$ cat src/rtl/ps2_pkg.sv
// Shared constants for the PS/2 keyboard receiver: special scan codes,
// frame length and bit-counter encoding.
package ps2_pkg;

    localparam logic [7:0]  PS2_BREAK      = 8'hF0;
    localparam logic [7:0]  PS2_EXT        = 8'hE0;
    localparam int unsigned PS2_FRAME_BITS = 11;

    localparam int unsigned BIT_CNT_W      = 4;
    localparam logic [BIT_CNT_W-1:0] BIT_IDLE       = 4'd0;
    localparam logic [BIT_CNT_W-1:0] BIT_DATA_FIRST = 4'd1;
    localparam logic [BIT_CNT_W-1:0] BIT_DATA_LAST  = 4'd8;
    localparam logic [BIT_CNT_W-1:0] BIT_PARITY     = 4'd9;
    localparam logic [BIT_CNT_W-1:0] BIT_STOP       = BIT_CNT_W'(PS2_FRAME_BITS - 1);

    // Good frame: stop bit high and odd parity over data plus parity bit.
    function automatic logic frame_ok(input logic [7:0] d, input logic par, input logic stop);
        return stop & (^d ^ par);
    endfunction

endpackage

$ cat src/rtl/ps2_fifo.sv
// Synchronous circular FIFO with wrap-bit pointers; head is the entry at
// the read pointer and a pop frees space for a same-cycle push.
module ps2_fifo #(
    parameter int unsigned WIDTH = 8,
    parameter int unsigned DEPTH = 8
) (
    input  logic             clk,
    input  logic             rst,
    input  logic             push,
    input  logic             pop,
    input  logic [WIDTH-1:0] din,
    output logic             full,
    output logic             empty,
    output logic [WIDTH-1:0] head
);

    localparam int unsigned AW = $clog2(DEPTH);

    logic [AW:0]      wr_ptr_q, wr_ptr_d;
    logic [AW:0]      rd_ptr_q, rd_ptr_d;
    logic [WIDTH-1:0] mem_q [DEPTH];
    logic [WIDTH-1:0] mem_d [DEPTH];
    logic             do_push;
    logic             do_pop;

    always_comb begin
        empty    = (wr_ptr_q == rd_ptr_q);
        full     = (wr_ptr_q[AW] != rd_ptr_q[AW]) &&
                   (wr_ptr_q[AW-1:0] == rd_ptr_q[AW-1:0]);
        do_pop   = pop & ~empty;
        do_push  = push & (~full | do_pop);
        head     = mem_q[rd_ptr_q[AW-1:0]];
        mem_d    = mem_q;
        wr_ptr_d = wr_ptr_q;
        rd_ptr_d = rd_ptr_q;
        if (do_push) begin
            mem_d[wr_ptr_q[AW-1:0]] = din;
            wr_ptr_d = wr_ptr_q + (AW+1)'(1);
        end
        if (do_pop) begin
            rd_ptr_d = rd_ptr_q + (AW+1)'(1);
        end
    end

    always_ff @(posedge clk or negedge rst) begin
        if (!rst) begin
            wr_ptr_q <= '0;
            rd_ptr_q <= '0;
            for (int unsigned i = 0; i < DEPTH; i++) begin
                mem_q[i] <= '0;
            end
        end else begin
            wr_ptr_q <= wr_ptr_d;
            rd_ptr_q <= rd_ptr_d;
            mem_q    <= mem_d;
        end
    end

endmodule

$ cat src/rtl/ps2_kbd_rx.sv
// PS/2 keyboard receiver: pin synchronizers, frame bit counter with timeout,
// scan-code FIFO and make/break key tracking.
module ps2_kbd_rx
    import ps2_pkg::*;
#(
    parameter int unsigned FIFO_DEPTH = 8,
    parameter int unsigned TIMEOUT    = 50000
) (
    input  logic       clk,
    input  logic       rst,
    input  logic       ps2_clk,
    input  logic       ps2_data,
    input  logic       rd_en,
    output logic [7:0] data,
    output logic       valid,
    output logic       overflow,
    output logic       frame_err,
    output logic       key_down,
    output logic [7:0] key_code,
    output logic [7:0] press_cnt
);

    localparam int unsigned TMO_W = $clog2(TIMEOUT + 1);

    logic [2:0]           clk_sync_q, clk_sync_d;
    logic [1:0]           dat_sync_q, dat_sync_d;
    logic                 fall_q, fall_d;
    logic                 bit_q, bit_d;
    logic [BIT_CNT_W-1:0] bit_cnt_q, bit_cnt_d;
    logic [7:0]           shift_q, shift_d;
    logic                 parity_q, parity_d;
    logic [TMO_W-1:0]     tmo_q, tmo_d;
    logic                 frame_err_q, frame_err_d;
    logic                 overflow_q, overflow_d;
    logic                 key_down_q, key_down_d;
    logic [7:0]           key_code_q, key_code_d;
    logic [7:0]           press_cnt_q, press_cnt_d;
    logic                 brk_q, brk_d;
    logic                 push_c;
    logic                 pop_c;
    logic                 fifo_full;
    logic                 fifo_empty;

    // Sampled bit and falling-edge strobe are registered, giving the
    // 2 sync + 1 edge + 1 update latency to the outputs.
    always_comb begin
        clk_sync_d = {clk_sync_q[1:0], ps2_clk};
        dat_sync_d = {dat_sync_q[0], ps2_data};
        fall_d     = clk_sync_q[2] & ~clk_sync_q[1];
        bit_d      = dat_sync_q[1];
    end

    always_comb begin
        bit_cnt_d   = bit_cnt_q;
        shift_d     = shift_q;
        parity_d    = parity_q;
        tmo_d       = tmo_q;
        frame_err_d = 1'b0;
        push_c      = 1'b0;
        if (fall_q) begin
            tmo_d = '0;
            if (bit_cnt_q == BIT_IDLE) begin
                if (!bit_q) begin
                    bit_cnt_d = BIT_DATA_FIRST;
                end
            end else if (bit_cnt_q <= BIT_DATA_LAST) begin
                shift_d   = {bit_q, shift_q[7:1]};
                bit_cnt_d = bit_cnt_q + BIT_CNT_W'(1);
            end else if (bit_cnt_q == BIT_PARITY) begin
                parity_d  = bit_q;
                bit_cnt_d = BIT_STOP;
            end else begin
                bit_cnt_d = BIT_IDLE;
                if (frame_ok(shift_q, parity_q, bit_q)) begin
                    push_c = 1'b1;
                end else begin
                    frame_err_d = 1'b1;
                end
            end
        end else if (bit_cnt_q != BIT_IDLE) begin
            if (tmo_q == TMO_W'(TIMEOUT - 1)) begin
                frame_err_d = 1'b1;
                bit_cnt_d   = BIT_IDLE;
                tmo_d       = '0;
            end else begin
                tmo_d = tmo_q + TMO_W'(1);
            end
        end
    end

    // Key tracking sees every good byte, even ones the FIFO has to drop.
    always_comb begin
        pop_c       = rd_en & ~fifo_empty;
        overflow_d  = overflow_q;
        key_down_d  = key_down_q;
        key_code_d  = key_code_q;
        press_cnt_d = press_cnt_q;
        brk_d       = brk_q;
        if (pop_c) begin
            overflow_d = 1'b0;
        end else if (push_c && fifo_full) begin
            overflow_d = 1'b1;
        end
        if (push_c) begin
            if (shift_q == PS2_EXT) begin
                brk_d = brk_q;
            end else if (shift_q == PS2_BREAK) begin
                brk_d = 1'b1;
            end else if (brk_q) begin
                if (shift_q == key_code_q) begin
                    key_down_d = 1'b0;
                end
                brk_d = 1'b0;
            end else if (!key_down_q || shift_q != key_code_q) begin
                press_cnt_d = press_cnt_q + 8'd1;
                key_down_d  = 1'b1;
                key_code_d  = shift_q;
            end
        end
    end

    always_ff @(posedge clk or negedge rst) begin
        if (!rst) begin
            clk_sync_q  <= 3'b111;
            dat_sync_q  <= 2'b11;
            fall_q      <= 1'b0;
            bit_q       <= 1'b1;
            bit_cnt_q   <= BIT_IDLE;
            shift_q     <= 8'h00;
            parity_q    <= 1'b0;
            tmo_q       <= '0;
            frame_err_q <= 1'b0;
            overflow_q  <= 1'b0;
            key_down_q  <= 1'b0;
            key_code_q  <= 8'h00;
            press_cnt_q <= 8'h00;
            brk_q       <= 1'b0;
        end else begin
            clk_sync_q  <= clk_sync_d;
            dat_sync_q  <= dat_sync_d;
            fall_q      <= fall_d;
            bit_q       <= bit_d;
            bit_cnt_q   <= bit_cnt_d;
            shift_q     <= shift_d;
            parity_q    <= parity_d;
            tmo_q       <= tmo_d;
            frame_err_q <= frame_err_d;
            overflow_q  <= overflow_d;
            key_down_q  <= key_down_d;
            key_code_q  <= key_code_d;
            press_cnt_q <= press_cnt_d;
            brk_q       <= brk_d;
        end
    end

    ps2_fifo #(
        .WIDTH (8),
        .DEPTH (FIFO_DEPTH)
    ) u_fifo (
        .clk   (clk),
        .rst   (rst),
        .push  (push_c),
        .pop   (pop_c),
        .din   (shift_q),
        .full  (fifo_full),
        .empty (fifo_empty),
        .head  (data)
    );

    assign valid     = ~fifo_empty;
    assign overflow  = overflow_q;
    assign frame_err = frame_err_q;
    assign key_down  = key_down_q;
    assign key_code  = key_code_q;
    assign press_cnt = press_cnt_q;

endmodule

$ cat config.mk
export PLATFORM = asap7
export DESIGN_NAME = ps2_kbd_rx
export DESIGN_NICKNAME = d
export VERILOG_FILES = /design/src/rtl/ps2_pkg.sv /design/src/rtl/ps2_fifo.sv /design/src/rtl/ps2_kbd_rx.sv
export SDC_FILE = /design/constraint.sdc
export NUM_CORES = 1
export LEC_CHECK = 0
export ABC_AREA = 1
export BUFFER_PORTS_ARGS = -buffer_cell BUFx3_ASAP7_75t_R
export CAP_MARGIN = 20
export CORE_MARGIN = 3
export CORE_UTILIZATION = 63
export CORNER = TC
export DETAILED_ROUTE_END_ITERATION = 12
export GPL_TIMING_DRIVEN = 1
export HOLD_SLACK_MARGIN = 8.0
export PLACE_DENSITY = 0.82
export SYNTH_ARGS = -nofsm -noshare
export SYNTH_HDL_FRONTEND = slang
export SYNTH_SLANG_ARGS = --single-unit
export TNS_END_PERCENT = 50
$ cat constraint.sdc
# times in ps, capacitances in fF
create_clock -name clk -period 479 [get_ports clk]
set_input_delay 47.9 -clock clk [delete_from_list [all_inputs] [get_ports clk]]
set_output_delay 47.9 -clock clk [all_outputs]
set_load 5 [all_outputs]
==> results.md <==
- Area delta synth->final: 11.46%
- IO Count: 33
- Fin. max-slew vios: 0
- Required @ worst endpoint: 431 ps
- Depth of the CTS H-tree: 4
- Final core utilization: 0.7177
- Worst-path fanout max: 19
- Die area: 390.3 sq um
- Synth area leader: DFFASRHQNx1
- IO Port Bufs: 32
- PD cells: 10430 nW/um^2
- GR peak layer: M2
- Die width: 19.76 microns
- Library cells used by synthesis: 37
- Post-DP HPWL: 1504 microns
- DRT Pass-1 Iters: 4
- Fraction of layout cells with a size suffix above 1: 0.1731
- Skew final: 4.943 ps
- Leakage power: 89.90 nW
- Post-Syn Area: 119.2 sq um
- Number of synthesized register bits: 128
- RSZ-0062 raised after global routing: no
- Initial Utilization: 0.6439
- Post-synthesis instance total: 850
- TritonCTS clock tree: built
- Row cnt: 50
- Reg-to-Reg End: u_fifo.mem_q[49]
- Synth Area per Inst: 0.1403 sq um
- Hold Vio Cnt, Final: 0
- Worst slew margin: 0.1863
- Routed Antenna Nets: 0
- Vias: 7664
- M3 GRT Util: 0.1374
- Gr usage total: 0.06910
- Final period util: 0.9233
- Crit path DAT: 394 ps
- Clock tree buffer depth: 2
- Sequential cell area: 48.52 sq um
- GR Util M4: 0.02202
- Reg-to-reg startpoint: shift_q[4]
- First-pass GRT wire length: 3520 microns
- Number of remaining DRC errors: 0
- Sink Count: 128
- Setup crit start kind: flop
- Setup crit start: u_fifo.rd_ptr_q[0]
- FF-to-FF path depth: 9
- Vias per cell: 6.936
- Vias in the first global route: 6906
- Setup_tns: 0 ps
- GRT overflow: 0
- Clock-pin slew on the worst setup and hold paths: 15 ps
- Number of DRC markers in iteration 0: 168
- Setup crit end kind: output pin
- Area of the multi-input gates: 59.82 sq um
- Min-delay worst type: in -> async
- Synth area leaders: DFFASRHQNx1 (41%), NOR3x1 (10%), AOI21x1 (9.4%), NOR2x1 (9.2%), INVx1 (5.3%)
- Peak VDD IR: 4.418 mV
- Maximum clock rate: 2261 MHz
- Critical path class: reg -> out
- Syn. warnings: 1
- Wirelength per Cell: 1.965 microns
- Post-Route WL: 2171 microns
- Clock Tree Root: BUFx4
- R2R setup slack: 49 ps
- GPL Wtd Cong: 0.5517
- Core Region: 185.2 sq um
- Final min period: 442.2 ps
- Die Ht: 19.76 microns
- Commonest non-fill, non-tap cell in the layout: INVx1
- Final setup violation count: 0
- Antenna diode count: 0
- Largest net degree at the start of global routing: 93
- Worst-Skew Late Latency: 84 ps
- Fill count: 942
- Status: finished, final reports clean
- Worst setup path end: data[0]
- MaxCap Viol Count: 0
- Nets@finish: 998
- Worst slew pin tran: 260.4 ps
- Total CTS buffers: 17
- Post-synth top area share: 0.4069
- Seq/Total Area, Yosys: 0.4069
- M2 GRT Util: 0.1619
- Most frequent cells in the layout: INVx1 (144), DFFASRHQNx1 (128), TIEHIx1 (128), NOR2x1 (125), AOI21x1 (96)
==> timing repair <==
action,CTS,global route
gates resized for setup,0,1
setup endpoints to repair,0,4
hold endpoints to repair,4,0
hold buffers,8,0
setup buffers,0,0
==> worst min-delay path by stage <==
stage / start / end / slack (ps) / depth (start not counted)
2_1_floorplan: rst / bit_q / 21 / 0
3_3_place_gp: clk_sync_q[0] / clk_sync_q[1] / 47 / 1
3_5_place_dp: dat_sync_q[0] / dat_sync_q[1] / 49 / 1
4_1_cts: ps2_data / dat_sync_q[0] / 11 / 4
5_1_grt: ps2_data / dat_sync_q[0] / 9 / 4
6_report: rst / tmo_q[4] / 14 / 2
==> power breakdown <==
group | switching (mW) | internal (mW) | leakage, nW | total (mW)
clock | 0.139 | 0.188 | 7.25 | 0.326
combinational | 0.444 | 0.263 | 63.6 | 0.707
sequential | 0.0628 | 0.290 | 19.0 | 0.352
total | 0.645 | 0.740 | 89.9 | 1.39
==> worst max-delay path: stages (launching register included) <==
cell         delay, ps
DFFASRHQNx1         65
BUFx3               40
INVx2               48
NOR2x2              49
AOI221x1            32
NOR2x1              16
AO21x1              28
BUFx3               25
==> final cells by class <==
cell class	instances	area share
Clock buffer	21	0.03105
Clock inverter	10	0.007021
Inverter	146	0.04827
Multi-Input combinational cell	522	0.4501
Sequential cell	128	0.3651
Tap cell	100	0.02194
Tie cell	128	0.04213
Timing Repair Buffer	50	0.03434
==> cell families after synthesis <==
kind of cell / after synthesis / share of synthesized area
DFF: 128 / 0.4069
AOI/OAI and AO/OA: 197 / 0.1917
other: 1 / 0.0003668
xor gates and xnor gates: 28 / 0.03791
and+or+nand+nor: 297 / 0.2716
buffers and inverters: 199 / 0.09146
==> flip-flops by register name (all words and copies together), names as in the netlist, 2 cells and up <==
| signal | cells |
|---|---|
| u_fifo.mem_q | 64 |
| tmo_q | 16 |
| key_code | 8 |
| press_cnt | 8 |
| shift_q | 8 |
| bit_cnt_q | 4 |
| u_fifo.rd_ptr_q | 4 |
| u_fifo.wr_ptr_q | 4 |
| clk_sync_q | 3 |
| dat_sync_q | 2 |
==> cells in the mapped netlist (all sizes together) <==
library cell	number
INV	146
DFFASRHQN	128
NOR2	126
AOI21	96
NOR3	77
BUF	53
NAND2	36
OA21	34
AND3	19
AND2	18
AO21	18
OAI21	18
AO221	15
XNOR2	15
XOR2	13
OA22	7
OR3	7
NAND3	5
OR4	4
AND4	3
OA211	3
AOI211	2
AND5	1
AO32	1
AOI221	1
AOI22	1
OAI22	1
OR5	1
TIEHI	1
==> per-stage QoR <==
step                      hold slack, ps  instances  power [mW]  worst slack [ps]  instance area [sq um]
after CTS                          10.73       1105       1.388             14.08                  132.8
after detailed placement           48.78       1066       1.062             73.93                  127.2
final                              13.69       1105       1.386             36.76                  132.9
after global placement             47.19       1066       1.058             79.45                  127.2
after floorplan                    21.23        977      0.9739             127.2                  124.8
after global routing               8.911       1105       1.437             19.08                  132.9
==> per-layer routing <==
| layer | up-vias | routed length, microns |
|---|---|---|
| M7 | - | 0 |
| M6 | 0 | 2 |
| M5 | 2 | 42 |
| M4 | 53 | 260 |
| M3 | 499 | 1102 |
| M2 | 4222 | 764 |
| M1 | 2888 | - |
Note: power is estimated with default switching activity, not from simulation.
